--- src/rtl/spi_sampler_pkg.sv ---
`timescale 1ns/1ps
`default_nettype none
// +--------------------------------------------------------------------------+
// | Module      : spi_sampler_pkg                                            |
// | Description : Shared types and helpers for the SPI sampling master:      |
// |               FSM state encoding and the channel-index width function.   |
// | Revision    : 1.0 - initial release                                      |
// +--------------------------------------------------------------------------+
package spi_sampler_pkg;

    // Explicitly encoded 2-bit FSM state
    typedef enum logic [1:0] {
        ST_IDLE  = 2'd0,
        ST_SETUP = 2'd1,
        ST_SHIFT = 2'd2,
        ST_HOLD  = 2'd3
    } state_t;

    // Width of a channel index; never narrower than one bit so that a
    // single-channel build still has a legal port.
    function automatic int ch_width(input int num_ch);
        return (num_ch > 1) ? $clog2(num_ch) : 1;
    endfunction

endpackage
`default_nettype wire

--- src/rtl/spi_clk_div.sv ---
`timescale 1ns/1ps
`default_nettype none
// +--------------------------------------------------------------------------+
// | Module      : spi_clk_div                                                |
// | Description : SCLK generator. A half-period down-counter toggles sclk    |
// |               every CLK_DIV system clocks while enabled; sclk parks high |
// |               and the counter clears whenever the enable is low.         |
// | Ports       : clk, rst_l      - system clock, async active-low reset     |
// |               i_en            - run the divider                          |
// |               o_sclk          - registered SPI clock (idle high)         |
// |               o_rise          - strobe on the edge that drives sclk high |
// |               o_phase_end     - current half-period ends on this edge    |
// | Revision    : 1.0 - initial release                                      |
// +--------------------------------------------------------------------------+
module spi_clk_div #(
    parameter int CLK_DIV = 2
) (
    input  logic clk,
    input  logic rst_l,
    input  logic i_en,
    output logic o_sclk,
    output logic o_rise,
    output logic o_phase_end
);

    localparam int                 c_CNT_W   = (CLK_DIV > 1) ? $clog2(CLK_DIV) : 1;
    localparam logic [c_CNT_W-1:0] c_CNT_MAX = c_CNT_W'(CLK_DIV - 1);

    logic [c_CNT_W-1:0] r_cnt;
    logic               r_sclk;

    // A counter value of zero on an enabled edge means "toggle now", so the
    // very first enabled edge produces the initial falling edge of sclk.
    always_ff @(posedge clk or negedge rst_l) begin
        if (!rst_l) begin
            r_cnt  <= '0;
            r_sclk <= 1'b1;
        end else if (!i_en) begin
            r_cnt  <= '0;
            r_sclk <= 1'b1;
        end else if (r_cnt == '0) begin
            r_cnt  <= c_CNT_MAX;
            r_sclk <= ~r_sclk;
        end else begin
            r_cnt  <= r_cnt - 1'b1;
        end
    end

    // Phase-end does not depend on the enable, which keeps the top-level
    // next-state logic (that produces the enable) free of loops.
    assign o_phase_end = (r_cnt == '0);
    assign o_rise      = i_en && o_phase_end && !r_sclk;
    assign o_sclk      = r_sclk;

endmodule
`default_nettype wire

--- src/rtl/spi_sampler.sv ---
`timescale 1ns/1ps
`default_nettype none
// +--------------------------------------------------------------------------+
// | Module      : spi_sampler                                                |
// | Description : SPI sampling master. Reads FRAME_BITS-bit frames (MSB      |
// |               first) from NUM_CH slaves sharing SCLK/SDO, either on a    |
// |               manual start or from a free-running refresh timer with a   |
// |               round-robin channel pointer. Frames are presented with     |
// |               their channel through a valid/ack handshake; a frame that  |
// |               lands on an unconsumed one raises the sticky overrun flag. |
// | Ports       : clk, rst_l      - system clock, async active-low reset     |
// |               sdo             - serial data from selected slave          |
// |               auto_en         - enable timer-driven acquisition          |
// |               start, ch_sel   - manual one-cycle request and channel     |
// |               data_ack        - consumer accepts data_out                |
// |               sclk, cs_n      - SPI clock (idle high), chip selects      |
// |               busy            - conversion in progress                   |
// |               data_valid, data_out, data_ch - frame handshake            |
// |               overrun         - sticky, cleared only by reset            |
// | Revision    : 1.0 - initial release                                      |
// +--------------------------------------------------------------------------+
module spi_sampler
    import spi_sampler_pkg::*;
#(
    parameter  int CLK_DIV        = 2,
    parameter  int FRAME_BITS     = 16,
    parameter  int NUM_CH         = 1,
    parameter  int REFRESH_CYCLES = 40_000,
    localparam int CH_W           = ch_width(NUM_CH)
) (
    input  logic                  clk,
    input  logic                  rst_l,
    input  logic                  sdo,
    input  logic                  auto_en,
    input  logic                  start,
    input  logic [CH_W-1:0]       ch_sel,
    input  logic                  data_ack,
    output logic                  sclk,
    output logic [NUM_CH-1:0]     cs_n,
    output logic                  busy,
    output logic                  data_valid,
    output logic [FRAME_BITS-1:0] data_out,
    output logic [CH_W-1:0]       data_ch,
    output logic                  overrun
);

    localparam int                  c_WAIT_W   = (CLK_DIV > 1) ? $clog2(CLK_DIV) : 1;
    localparam logic [c_WAIT_W-1:0] c_WAIT_MAX = c_WAIT_W'(CLK_DIV - 1);
    localparam int                  c_BIT_W    = $clog2(FRAME_BITS + 1);
    localparam logic [c_BIT_W-1:0]  c_BIT_LAST = c_BIT_W'(FRAME_BITS);
    localparam int                  c_TMR_W    = $clog2(REFRESH_CYCLES);
    localparam logic [c_TMR_W-1:0]  c_TMR_MAX  = c_TMR_W'(REFRESH_CYCLES - 1);
    localparam logic [CH_W:0]       c_NUM_CH   = (CH_W + 1)'(NUM_CH);
    localparam logic [CH_W-1:0]     c_LAST_CH  = CH_W'(NUM_CH - 1);

    // ------------------------------------------------------------------
    // Registers
    // ------------------------------------------------------------------
    state_t                  r_state;
    logic [c_WAIT_W-1:0]     r_wait;
    logic [c_BIT_W-1:0]      r_bit_cnt;
    logic [FRAME_BITS-1:0]   r_shift;
    logic [CH_W-1:0]         r_ch;
    logic [NUM_CH-1:0]       r_cs_n;
    logic                    r_busy;
    logic                    r_data_valid;
    logic [FRAME_BITS-1:0]   r_data_out;
    logic [CH_W-1:0]         r_data_ch;
    logic                    r_overrun;
    logic [c_TMR_W-1:0]      r_timer;
    logic                    r_tick_pend;
    logic [CH_W-1:0]         r_auto_ptr;

    // ------------------------------------------------------------------
    // Combinational nets
    // ------------------------------------------------------------------
    state_t                  w_state_next;
    logic                    w_in_idle;
    logic                    w_start_ok;
    logic                    w_accept;
    logic                    w_serve_tick;
    logic [CH_W-1:0]         w_req_ch;
    logic [CH_W-1:0]         w_ch_next;
    logic [NUM_CH-1:0]       w_ch_hit;
    logic                    w_frame_done;
    logic                    w_sclk;
    logic                    w_rise;
    logic                    w_phase_end;
    logic                    w_div_en;
    logic [NUM_CH-1:0]       w_cs_n_next;
    logic                    w_busy_next;

    // ------------------------------------------------------------------
    // Request arbitration: an in-range manual start beats a pending tick,
    // and the tick stays pending for the next idle cycle.
    // ------------------------------------------------------------------
    assign w_in_idle    = (r_state == ST_IDLE);
    assign w_start_ok   = start && ({1'b0, ch_sel} < c_NUM_CH);
    assign w_accept     = w_in_idle && (w_start_ok || r_tick_pend);
    assign w_serve_tick = w_in_idle && !w_start_ok && r_tick_pend;
    assign w_req_ch     = w_start_ok ? ch_sel : r_auto_ptr;
    assign w_ch_next    = w_accept ? w_req_ch : r_ch;

    // The frame is complete once every bit has been sampled and the final
    // high phase has run its full length.
    assign w_frame_done = (r_state == ST_SHIFT) && (r_bit_cnt == c_BIT_LAST)
                          && w_phase_end && w_sclk;

    // Driving the divider from the next state lets the first sclk fall land
    // on the same edge that enters SHIFT, and lets the divider park sclk high
    // on the edge that leaves it.
    assign w_div_en = (w_state_next == ST_SHIFT);

    spi_clk_div #(
        .CLK_DIV     (CLK_DIV)
    ) u_clk_div (
        .clk         (clk),
        .rst_l       (rst_l),
        .i_en        (w_div_en),
        .o_sclk      (w_sclk),
        .o_rise      (w_rise),
        .o_phase_end (w_phase_end)
    );

    // ------------------------------------------------------------------
    // FSM: state register
    // ------------------------------------------------------------------
    always_ff @(posedge clk or negedge rst_l) begin
        if (!rst_l) begin
            r_state <= ST_IDLE;
        end else begin
            r_state <= w_state_next;
        end
    end

    // ------------------------------------------------------------------
    // FSM: next-state logic
    // ------------------------------------------------------------------
    always_comb begin
        w_state_next = r_state;
        case (r_state)
            ST_IDLE:  if (w_accept)      w_state_next = ST_SETUP;
            ST_SETUP: if (r_wait == '0)  w_state_next = ST_SHIFT;
            ST_SHIFT: if (w_frame_done)  w_state_next = ST_HOLD;
            ST_HOLD:  if (r_wait == '0)  w_state_next = ST_IDLE;
            default:                     w_state_next = ST_IDLE;
        endcase
    end

    // ------------------------------------------------------------------
    // FSM: output logic (next values of the registered bus outputs)
    // ------------------------------------------------------------------
    for (genvar gi = 0; gi < NUM_CH; gi++) begin : g_cs_dec
        assign w_ch_hit[gi] = (w_ch_next == CH_W'(gi));
    end

    always_comb begin
        w_cs_n_next = '1;
        w_busy_next = 1'b0;
        case (w_state_next)
            ST_SETUP, ST_SHIFT: begin
                w_cs_n_next = ~w_ch_hit;
                w_busy_next = 1'b1;
            end
            ST_HOLD: begin
                w_busy_next = 1'b1;
            end
            default: begin
                w_cs_n_next = '1;
                w_busy_next = 1'b0;
            end
        endcase
    end

    always_ff @(posedge clk or negedge rst_l) begin
        if (!rst_l) begin
            r_cs_n <= '1;
            r_busy <= 1'b0;
        end else begin
            r_cs_n <= w_cs_n_next;
            r_busy <= w_busy_next;
        end
    end

    // ------------------------------------------------------------------
    // Datapath: phase timer, bit counter, shift register, latched channel
    // ------------------------------------------------------------------
    always_ff @(posedge clk or negedge rst_l) begin
        if (!rst_l) begin
            r_wait    <= '0;
            r_bit_cnt <= '0;
            r_shift   <= '0;
            r_ch      <= '0;
        end else begin
            // SETUP and HOLD each last CLK_DIV cycles from entry.
            if (w_state_next != r_state) begin
                r_wait <= c_WAIT_MAX;
            end else if (r_wait != '0) begin
                r_wait <= r_wait - 1'b1;
            end

            if (w_accept) begin
                r_ch      <= w_req_ch;
                r_bit_cnt <= '0;
            end else if (w_rise) begin
                r_shift   <= {r_shift[FRAME_BITS-2:0], sdo};
                r_bit_cnt <= r_bit_cnt + 1'b1;
            end
        end
    end

    // ------------------------------------------------------------------
    // Output handshake. A completing frame takes priority over an ack on
    // the same edge: the new frame is loaded, valid stays high, and the ack
    // counts as consuming the old frame so no overrun is flagged.
    // ------------------------------------------------------------------
    always_ff @(posedge clk or negedge rst_l) begin
        if (!rst_l) begin
            r_data_valid <= 1'b0;
            r_data_out   <= '0;
            r_data_ch    <= '0;
            r_overrun    <= 1'b0;
        end else if (w_frame_done) begin
            r_data_valid <= 1'b1;
            r_data_out   <= r_shift;
            r_data_ch    <= r_ch;
            if (r_data_valid && !data_ack) begin
                r_overrun <= 1'b1;
            end
        end else if (data_ack) begin
            r_data_valid <= 1'b0;
        end
    end

    // ------------------------------------------------------------------
    // Refresh timer, one-deep pending tick and round-robin pointer.
    // A wrap on the same edge a tick is served re-arms the pending flag.
    // ------------------------------------------------------------------
    always_ff @(posedge clk or negedge rst_l) begin
        if (!rst_l) begin
            r_timer     <= '0;
            r_tick_pend <= 1'b0;
        end else if (!auto_en) begin
            r_timer     <= '0;
            r_tick_pend <= 1'b0;
        end else if (r_timer == c_TMR_MAX) begin
            r_timer     <= '0;
            r_tick_pend <= 1'b1;
        end else begin
            r_timer <= r_timer + 1'b1;
            if (w_serve_tick) begin
                r_tick_pend <= 1'b0;
            end
        end
    end

    always_ff @(posedge clk or negedge rst_l) begin
        if (!rst_l) begin
            r_auto_ptr <= '0;
        end else if (w_serve_tick) begin
            r_auto_ptr <= (r_auto_ptr == c_LAST_CH) ? '0 : r_auto_ptr + 1'b1;
        end
    end

    // ------------------------------------------------------------------
    // Outputs (all registered)
    // ------------------------------------------------------------------
    assign sclk       = w_sclk;
    assign cs_n       = r_cs_n;
    assign busy       = r_busy;
    assign data_valid = r_data_valid;
    assign data_out   = r_data_out;
    assign data_ch    = r_data_ch;
    assign overrun    = r_overrun;

endmodule
`default_nettype wire
--- config.mk ---
export PLATFORM = ihp-sg13g2
export DESIGN_NAME = spi_sampler
export DESIGN_NICKNAME = d
export VERILOG_FILES = /design/src/rtl/spi_sampler_pkg.sv /design/src/rtl/spi_clk_div.sv /design/src/rtl/spi_sampler.sv
export SDC_FILE = /design/constraint.sdc
export NUM_CORES = 1
export LEC_CHECK = 0
export ABC_AREA = 0
export BUFFER_PORTS_ARGS = -buffer_cell sg13g2_buf_2
export CAP_MARGIN = 25
export CORE_UTILIZATION = 45
export DETAILED_ROUTE_END_ITERATION = 8
export PLACE_DENSITY = 0.7
export REMOVE_ABC_BUFFERS = 1
export SLEW_MARGIN = 30
export SYNTH_ARGS = -nofsm -noshare
export SYNTH_HDL_FRONTEND = slang
export SYNTH_SLANG_ARGS = --single-unit
--- constraint.sdc ---
create_clock -name clk -period 2.88 [get_ports clk]
set_input_delay 0.432 -clock clk [delete_from_list [all_inputs] [get_ports clk]]
set_output_delay 0.432 -clock clk [all_outputs]
set_load 0.03 [all_outputs]
==> metrics, run 1 <==
status finished with violations; Netlist cell types 32; Area growth syn-to-layout 15.2%; Die Y 141 um; Synth Flop Type dfrbpq_1; area leader, netlist dfrbpq_1; failing checks max-fanout violations; Max Clock Skew 4.01 ps; Initial Util 47.1%; IO Port Bufs 28; Ports 29; Filler Cells Inserted 581; max_cap viols 0; post-CTS setup buffer count 0; Routability Congestion 0.462; largest net degree at the start of global routing 17; max-fanout violation count 1; startpoint types flip-flop; worst path required time 3090 ps; Slowest cell on crit path nand4_1; CTS tree built; Vias per Instance 6.06; Slew @ Worst Pin 499 ps; pwr/cell area 331 mW/mm^2; setup slack, reg-to-reg 1300 ps; synth cell count leaders dfrbpq_1, mux2_1, and2_1, nor2_1, inv_1; count of yosys warnings during synthesis 1; # H-tree levels 4; total number of vias 1811; clk buf depth 2; WP buf/inv 2; Core ar. 0.0108 sq mm; final hold violation count 0; crit path max fanout 8; RSZ-0062 raised after global routing false; GRT Resource Usage Total 5.37%; Die Area 0.0200 sq mm; WL/cell 24.2 um; fraction of layout cells with a size suffix above 1 19.4%; Clock transition at path regs 30 ps; nets@finish 293; cts bufs inserted 17; 1st-iter DRT viols 118; sequential share of the synthesized area 62.4%; Setup TNS Final 0 ps; leakage 345 nW; top post-synthesis cells by area dfrbpq_1, mux2_1, xnor2_1; Critical Path End Type flip-flop; mean post-synth cell area 22.3 sq um; number of global-route vias before repair 1877; initial antenna violation count 0; max-slew violations 0; IR drop worst, VDD 2650 uV; Cell Area, Synth 0.00510 sq mm; FF+latch count, synth 65; first-pass GRT wire length 11600 um; drc violations 0; Setup WS pre-CTS 1300 ps; Layout Utilization 54.3%; Post-Syn Instances 229; antenna cells 0; cts hold-fix bufs 0; num tapcells 0; Die Width 141 um; worst hold path class reg2reg; Critical Path Max Stage Delay 460 ps; Synth top area share 62.4%; max_slew headroom 80.1%; Root Buffer buf_4; Top Family by Delay on Critical Path simple AND/OR/NAND/NOR gates; fin cells 299; worst setup margin 1300 ps; Critical Path AT 1790 ps; PostCTS Resize Cnt 0; Crit Path Category reg2reg; CP Cell Sequence nor3_1, nand4_1, buf_2, buf_1, mux2_1; worst skew pair latency 330 ps; DRT Wirelength 7230 um; dpl cells 267; Final setup viols 0; most frequent cell after synthesis dfrbpq_1; worst hold slack 284 ps; period utilization 54.8%; Post-DP HPWL 5080 um; clk sinks 65; first-pass detailed-route iteration total 4; grt total ovfl 0; Final min period 1580 ps; fmax 0.634 GHz; antenna violation net count after detailed routing 0; # rows 27
cells by family after synthesis:
logic type                Yosys count  share of synthesized area (%)
buffers and inverters              18                           2.67
DFF                                65                           62.4
xor gates and xnor gates           16                           4.55
muxes                              35                           12.7
and+or+nand+nor                    79                           14.8
AOI/OAI and AO/OA                  16                           2.95
sequential cells by signal, summed over array words and instances (netlist names):
register / cells
u_clk_div.r_cnt: 1
r_ch: 1
overrun: 1
r_state: 2
r_bit_cnt: 5
r_tick_pend: 1
r_wait: 1
data_out: 16
u_clk_div.o_sclk: 1
busy: 1
r_timer: 16
data_valid: 1
r_shift: 16
cs_n: 1
data_ch: 1
stage by stage:
stage | power, mW | cell area [sq um]
floorplan | 1.24 | 5030
global placement | 1.26 | 5410
detailed placement | 1.26 | 5410
CTS | 1.96 | 5880
global route | 2.00 | 5880
finish | 1.95 | 5880
power by group:
part           switching (mW)  total [mW]  internal (mW)
Clock                   0.264       0.698          0.433
Sequential            0.00688        1.22           1.21
Combinational          0.0168      0.0288         0.0121
Total                   0.288        1.95           1.66
routing by layer:
metal   wire (um)  track usage (%)  vias up
Metal1          -                -      974
Metal2       4040             13.9      818
Metal3       3080             8.21       19
Metal4        116                0        0
Metal5          0                0        -
placed cells by master, fill, tap and decap left out, types with 6 or more instances in the layout:
| cell type | synthesis | final |
|---|---|---|
| xor2_1 | 6 | 6 |
| buf_8 | 1 | 16 |
| inv_1 | 11 | 26 |
| o21ai_1 | 9 | 9 |
| nor2_1 | 12 | 12 |
| nor4_1 | 6 | 6 |
| nand3_1 | 6 | 6 |
| buf_1 | 4 | 16 |
| dfrbpq_1 | 65 | 65 |
| buf_2 | 1 | 29 |
| nand2_1 | 8 | 8 |
| mux2_2 | 6 | 6 |
| mux2_1 | 29 | 29 |
| nor3_1 | 7 | 7 |
| and2_1 | 12 | 12 |
| nand4_1 | 6 | 6 |
| xnor2_1 | 10 | 10 |
final timing paths:
kind,from,to,cells after the start
min in group asynchronous,rst_l,r_timer[4]$_DFF_PN0_,1
worst min-delay path,overrun$_DFFE_PN0P_,overrun$_DFFE_PN0P_,2
max in group asynchronous,rst_l,data_out[7]$_DFFE_PN0P_,4
worst max-delay path,r_bit_cnt[0]$_DFFE_PN0P_,data_out[10]$_DFFE_PN0P_,5
worst max register to register,r_bit_cnt[0]$_DFFE_PN0P_,data_out[10]$_DFFE_PN0P_,5
worst min register to register,overrun$_DFFE_PN0P_,overrun$_DFFE_PN0P_,2
tightest hold or removal path: stages (launching register included):
cell and delay [ps]:
dfrbpq_1 180, inv_1 40, o21ai_1 40
final cells by class:
class	count	area [sq um]	area share (%)
clock buffers	17	392	6.67
clock inverters	15	81.6	1.39
inverters	11	59.9	1.02
multi-input cells	146	1780	30.3
flip-flops and latches	65	3180	54.2
repair buffers	45	379	6.45
Note: power is estimated with default switching activity, not from simulation.
==> inputs of run 2 (changes only) <==
- clock period: 2.88 -> 1.6 ns (I/O delays scaled with it)
==> run 2 against run 1 <==
Compared with the run above:
- the run still ends with max-fanout violations unresolved
- sequential power is 80% higher
- register-to-register slack worse by 910 ps
- cell count is 0.33% higher
- clock skew is 1.5 ps lower
- first-iteration DRC count is 39% lower
- wire length is 2.3% lower
- worst hold slack worse by 170 ps
- via count is 1.4% lower
- highest routed layer unchanged
- global-route usage hardly changed
==> metrics, run 2 (synthesis results as in run 1) <==
failing checks max-fanout violations; HP Start sdo; Crit Path Category reg2reg; PostCTS Resize Cnt 0 (unchanged); 1st-iter DRT viols 72 (-39%); clk buf depth 2 (unchanged); Final min period 1210 ps (-370 ps); Vias per Instance 5.95 (-1.7%); setup slack, reg-to-reg 390 ps (-910 ps); Filler Cells Inserted 569 (-2.1%); crit path max fanout 8 (unchanged); Clock power frac 35.5% (-0.3 points); GRT Resource Usage Total 5.35% (-0.015 points); worst skew pair latency 330 ps (about the same); Root Buffer buf_4; reg2reg end r_shift[1]$_DFFE_PN0P_; combinational share of power 1.5% (about the same); Placed Area 0.00542 sq mm (+0.27%); first-pass GRT wire length 11800 um (+1.2%); commonest non-fill, non-tap cells in the layout dfrbpq_1, mux2_1, buf_2; nets@finish 294 (+0.34%); max-fanout violation count 1 (unchanged); antenna violation net count after detailed routing 0 (unchanged); Worst Reg-to-Reg Cells 5 (unchanged); IR drop worst, VDD 5320 uV (+100%); fraction of layout cells with a size suffix above 1 19.7% (+0.27 points); fmax 0.828 GHz (+31%); # rows 27 (unchanged); clk sinks 65 (unchanged); first-pass detailed-route iteration total 4 (unchanged); max-slew violations 0 (unchanged); WL/cell 23.5 um (-2.7%); Post-DP HPWL 5050 um (-0.55%); Internal 2.99 mW (+80%); Setup WS pre-CTS 421 ps (-877 ps); Clock transition at path regs 30 ps (about the same); Layout Utilization 54.4% (+0.13 points); largest net degree at the start of global routing 17 (unchanged); IO Port Bufs 28 (unchanged); hold path depth 2 (unchanged); worst path required time 1810 ps (-1280 ps); max_slew headroom 85.4% (+5.3 points); r2r startpoint r_state[0]$_DFF_PN0_; initial antenna violation count 0 (unchanged); Metal2 WL 4020 um (-0.30%); cts bufs inserted 17 (unchanged); DRT Wirelength 7060 um (-2.3%); drc violations 0 (unchanged); num tapcells 0 (unchanged); Hold Path Sink r_shift[0]$_DFFE_PN0P_; CTS tree built; worst hold slack 111 ps (-173 ps); # H-tree levels 4 (unchanged); period utilization 75.5% (+21 points); Core ar. 0.0108 sq mm (unchanged); Area growth syn-to-layout 15.5%; Max Clock Skew 2.49 ps (-1.52 ps); total number of vias 1786 (-1.4%); Ports 29 (unchanged); Pwr Total 3.50 mW (+79%); commonest non-fill, non-tap cell in the layout dfrbpq_1; routed wl Metal3 2950 um (-4.2%); worst hold path class in2reg; antenna cells 0 (unchanged); Sw Ratio 14.4% (-0.33 points); Die Y 141 um (unchanged); Die Width 141 um (unchanged); grt total ovfl 0 (unchanged); Slew @ Worst Pin 366 ps (-133 ps); cts hold-fix bufs 0 (unchanged); Critical Path End Type flip-flop; leakage 346 nW (+0.22%); pwr/cell area 593 mW/mm^2 (+79%); max_cap viols 0 (unchanged); number of global-route vias before repair 1934 (+3.0%); status finished with violations; startpoint types flip-flop; final hold violation count 0 (unchanged); Final setup viols 0 (unchanged); routed length on Metal4 87 um (-25%); worst setup path startpoint r_state[0]$_DFF_PN0_; register area 0.00318 sq mm (unchanged); post-CTS setup buffer count 0 (unchanged); worst setup margin 392 ps (-910 ps); Reg power frac 62.9% (+0.2 points); Routability Congestion 0.465 (+0.65%); post-route design area 0.00589 sq mm (+0.25%); Die Area 0.0200 sq mm (unchanged); RSZ-0062 raised after global routing false; Initial Util 47.1% (unchanged); multi-input combinational cell area 0.00178 sq mm (unchanged); Switch Pwr 505 uW (+75%); Critical Path AT 1420 ps (-370 ps)
[run 2: worst max path at each step]
stage / slack (ps) / depth (start not counted) / end
5_1_grt: 290 / 4 / r_timer[15]$_DFF_PN0_
3_3_place_gp: 440 / 4 / r_timer[14]$_DFF_PN0_
3_5_place_dp: 420 / 4 / r_timer[15]$_DFF_PN0_
2_1_floorplan: -50 / 4 / busy$_DFF_PN0_
6_report: 390 / 5 / r_shift[1]$_DFFE_PN0P_
4_1_cts: 390 / 5 / r_shift[2]$_DFFE_PN0P_
[run 2: through the flow]
step	instances	TNS [ps]
2_1_floorplan	222	-99.8
3_3_place_gp	268	0
3_5_place_dp	268	0
4_1_cts	300	0
5_1_grt	300	0
6_report	300	0
[run 2: layer usage]
| layer | track usage, % | share of wire (%) | up-vias |
|---|---|---|---|
| Metal5 | 0 | 0 | - |
| Metal3 | 7.85 | 42 | 18 |
| Metal2 | 14.3 | 57 | 796 |
| Metal1 | - | - | 972 |
| Metal4 | 0 | 1.2 | 0 |
[run 2: power groups by stage]
stage / Combinational [mW] / Clock [mW] / Sequential [mW]
after global placement: 0.0531 / 0 / 2.22
after detailed placement: 0.0541 / 0 / 2.22
after global routing: 0.0602 / 1.35 / 2.20
after floorplan: 0.0172 / 0 / 2.22
final: 0.0534 / 1.24 / 2.20
after CTS: 0.0545 / 1.27 / 2.20
[run 2: cell type report]
type                            instances  share of cell area (%)
Clock buffer                           17                    6.65
Multi-Input combinational cell        146                    30.2
Sequential cell                        65                    54.0
Clock inverter                         15                    1.39
Inverter                               11                    1.02
Timing Repair Buffer                   46                    6.68
[run 2: critical path, cell delays in order, from the launching register on]
cell and delay, ps:
dfrbpq_1 260, nor2b_2 180, a22oi_1 100, nor2_2 80, buf_1 240, mux2_2 230
==> inputs of run 3 (changes only) <==
- ABC_AREA: 0 -> 1
- PLACE_DENSITY: 0.7 -> 0.72
- clock period: 1.6 -> 1.05 ns (I/O delays scaled with it)
==> run 3 against run 2 <==
Compared with the run above:
- the flow finishes with violations (max-fanout violations, negative setup slack)
- die area down 1.7%
- count of clock-buffer cells in the layout unchanged
- register-to-register slack got worse by 590 ps
==> metrics, run 3 <==
status finished with violations; failing checks max-fanout violations, negative setup slack; FF+latch count, synth 65 (unchanged); fmax 0.799 GHz (-3.5%); period utilization 119% (+44 points); commonest non-fill, non-tap cells in the layout dfrbpq_1, buf_1, inv_1; final hold violation count 0 (unchanged); mean post-synth cell area 17.7 sq um (-21%); worst path required time 1260 ps (-550 ps); top post-synthesis cells by area dfrbpq_1, o21ai_1, nand2_1; Filler Cells Inserted 512 (-10%); Critical Path AT 1460 ps (+40 ps); Root Buffer buf_4; Area growth syn-to-layout 34.8%; GRT Resource Usage Total 6.28% (+0.93 points); clk buf depth 2 (unchanged); crit path max fanout 4 (-4); Pwr Total 5.31 mW (+52%); Critical Path Max Stage Delay 190 ps (-70 ps); first-pass GRT wire length 14000 um (+19%); DRT Wirelength 8440 um (+20%); most frequent cell after synthesis dfrbpq_1; total number of vias 2231 (+25%); grt total ovfl 0 (unchanged); Clock transition at path regs 30 ps (about the same); first-pass detailed-route iteration total 4 (unchanged); Final setup viols 44 (+44); Final min period 1250 ps (+43.7 ps); leakage 303 nW (-12%); Netlist cell types 22 (-31%); num tapcells 0 (unchanged); max_slew headroom 91.0% (+5.6 points); CP Cell Sequence nand2_2, nor3_2, nand4_1, nor3_2, nand3_1, nor3_2, nand2_2, nand2_2, nor2b_2; commonest non-fill, non-tap cell in the layout dfrbpq_1; Synth top area share 63.9% (+1.5 points); 1st-iter DRT viols 113 (+57%); IO Port Bufs 28 (unchanged); initial antenna violation count 0 (unchanged); Placed Area 0.00563 sq mm (+3.9%); worst hold path class in2reg; Slowest cell on crit path dfrbpq_2; Max Clock Skew 6.29 ps (+3.80 ps); max-fanout violation count 1 (unchanged); WL/cell 20.4 um (-13%); Post-DP HPWL 5610 um (+11%); antenna violation net count after detailed routing 0 (unchanged); synth cell count leaders dfrbpq_1, nand2_1, inv_1; Die Area 0.0197 sq mm (-1.7%); Initial Util 46.7% (-0.44 points); Synth Flop Type dfrbpq_1; Vias per Instance 5.40 (-9.3%); pwr/cell area 791 mW/mm^2 (+33%); Die Width 140 um (-0.86%); sequential share of the synthesized area 63.9% (+1.5 points); Slew @ Worst Pin 225 ps (-141 ps); Cell Area, Synth 0.00499 sq mm (-2.3%); max_cap viols 0 (unchanged); clk sinks 65 (unchanged); max-slew violations 0 (unchanged); Crit Path Category reg2reg; fraction of layout cells with a size suffix above 1 29.1% (+9.4 points); Routability Congestion 0.451 (-3.0%); Critical Path End Type flip-flop; Die Y 140 um (-0.86%); worst setup margin -201 ps (-594 ps); nets@finish 407 (+38%); worst skew pair latency 330 ps (about the same); Ports 29 (unchanged); area leader, netlist dfrbpq_1; Setup TNS Final -3180 ps (-3180 ps); count of yosys warnings during synthesis 1 (unchanged); CTS tree built; Core ar. 0.0107 sq mm (-1.4%); IR drop worst, VDD 7890 uV (+48%); # H-tree levels 4 (unchanged); # rows 27 (unchanged); startpoint types flip-flop; Post-Syn Instances 282 (+23%); antenna cells 0 (unchanged); number of global-route vias before repair 2353 (+22%); Setup WS pre-CTS -237 ps (-658 ps); largest net degree at the start of global routing 17 (unchanged); setup slack, reg-to-reg -200 ps (-590 ps); RSZ-0062 raised after global routing true; drc violations 0 (unchanged); cts bufs inserted 17 (unchanged); post-route design area 0.00672 sq mm (+14%)
-- run 3: changes by cell type after synthesis, sizes merged, moves of 10 or more --
cell / previous run / this run
nand2: 8 / 51
mux2: 35 / 1
inv: 11 / 44
o21ai: 9 / 42
and2: 12 / 1
nor3: 7 / 17
-- run 3: area by class of cell --
class	count	area [sq um]	share of cell area (%)
flip-flops and latches	65	3190	47.5
clock buffers	17	392	5.83
multi-input cells	163	1570	23.4
repair buffers	109	1230	18.4
inverters	44	249	3.70
clock inverters	15	81.6	1.22
-- run 3: worst max-delay path: cells and delay by family, from the launching register on --
kind / cells / cell delay, ps
DFF: 1 / 190
and+or+nand+nor: 9 / 960
-- run 3: routing by layer --
layer | up-vias | wire length, um | global-route usage, %
Metal5 | - | 0 | 0
Metal3 | 55 | 3370 | 9.24
Metal1 | 1206 | - | -
Metal2 | 970 | 4770 | 16.3
Metal4 | 0 | 307 | 0.497
-- run 3: report_power, final --
group / switching [mW] / total, mW / internal, mW
sequential: 0.0126 / 3.32 / 3.31
clock: 0.707 / 1.89 / 1.19
combinational: 0.0628 / 0.0985 / 0.0356
-- run 3: what timing repair did --
item,in CTS,in global routing
endpoints found under the hold margin,2,0
setup buffers,8,4
resized for setup,71,14
hold buffers,2,0
endpoints found under the setup margin,45,53
pin swaps,7,6
-- run 3: logic make-up after synthesis --
family | Yosys count | synth area share (%)
xor gates and xnor gates | 4 | 1.16
and+or+nand+nor | 111 | 18.5
muxes | 1 | 0.364
DFF | 65 | 63.9
buffers and inverters | 54 | 7.57
AOI/OAI and AO/OA | 47 | 8.55
-- run 3: path summary, 6_finish.rpt --
check                      depth (start not counted)                  endpoint                startpoint
min reg2reg                                        2  data_out[15]$_DFFE_PN0P_  data_out[15]$_DFFE_PN0P_
max reg2reg                                        9     r_timer[15]$_DFF_PN0_      r_timer[0]$_DFF_PN0_
max                                                9     r_timer[15]$_DFF_PN0_      r_timer[0]$_DFF_PN0_
min in group asynchronous                          2      r_timer[1]$_DFF_PN0_                     rst_l
min                                                3    data_valid$_DFFE_PN0P_                  data_ack
max in group asynchronous                          3  data_out[14]$_DFFE_PN0P_                     rst_l
-- run 3: through the flow --
step           utilization (%)  hold slack [ps]  cells
2_1_floorplan                -              245    272
3_3_place_gp              52.7              273    368
3_5_place_dp              52.7              280    368
4_1_cts                   62.3             49.7    410
5_1_grt                   62.9             60.5    413
6_report                  62.9             59.7    413
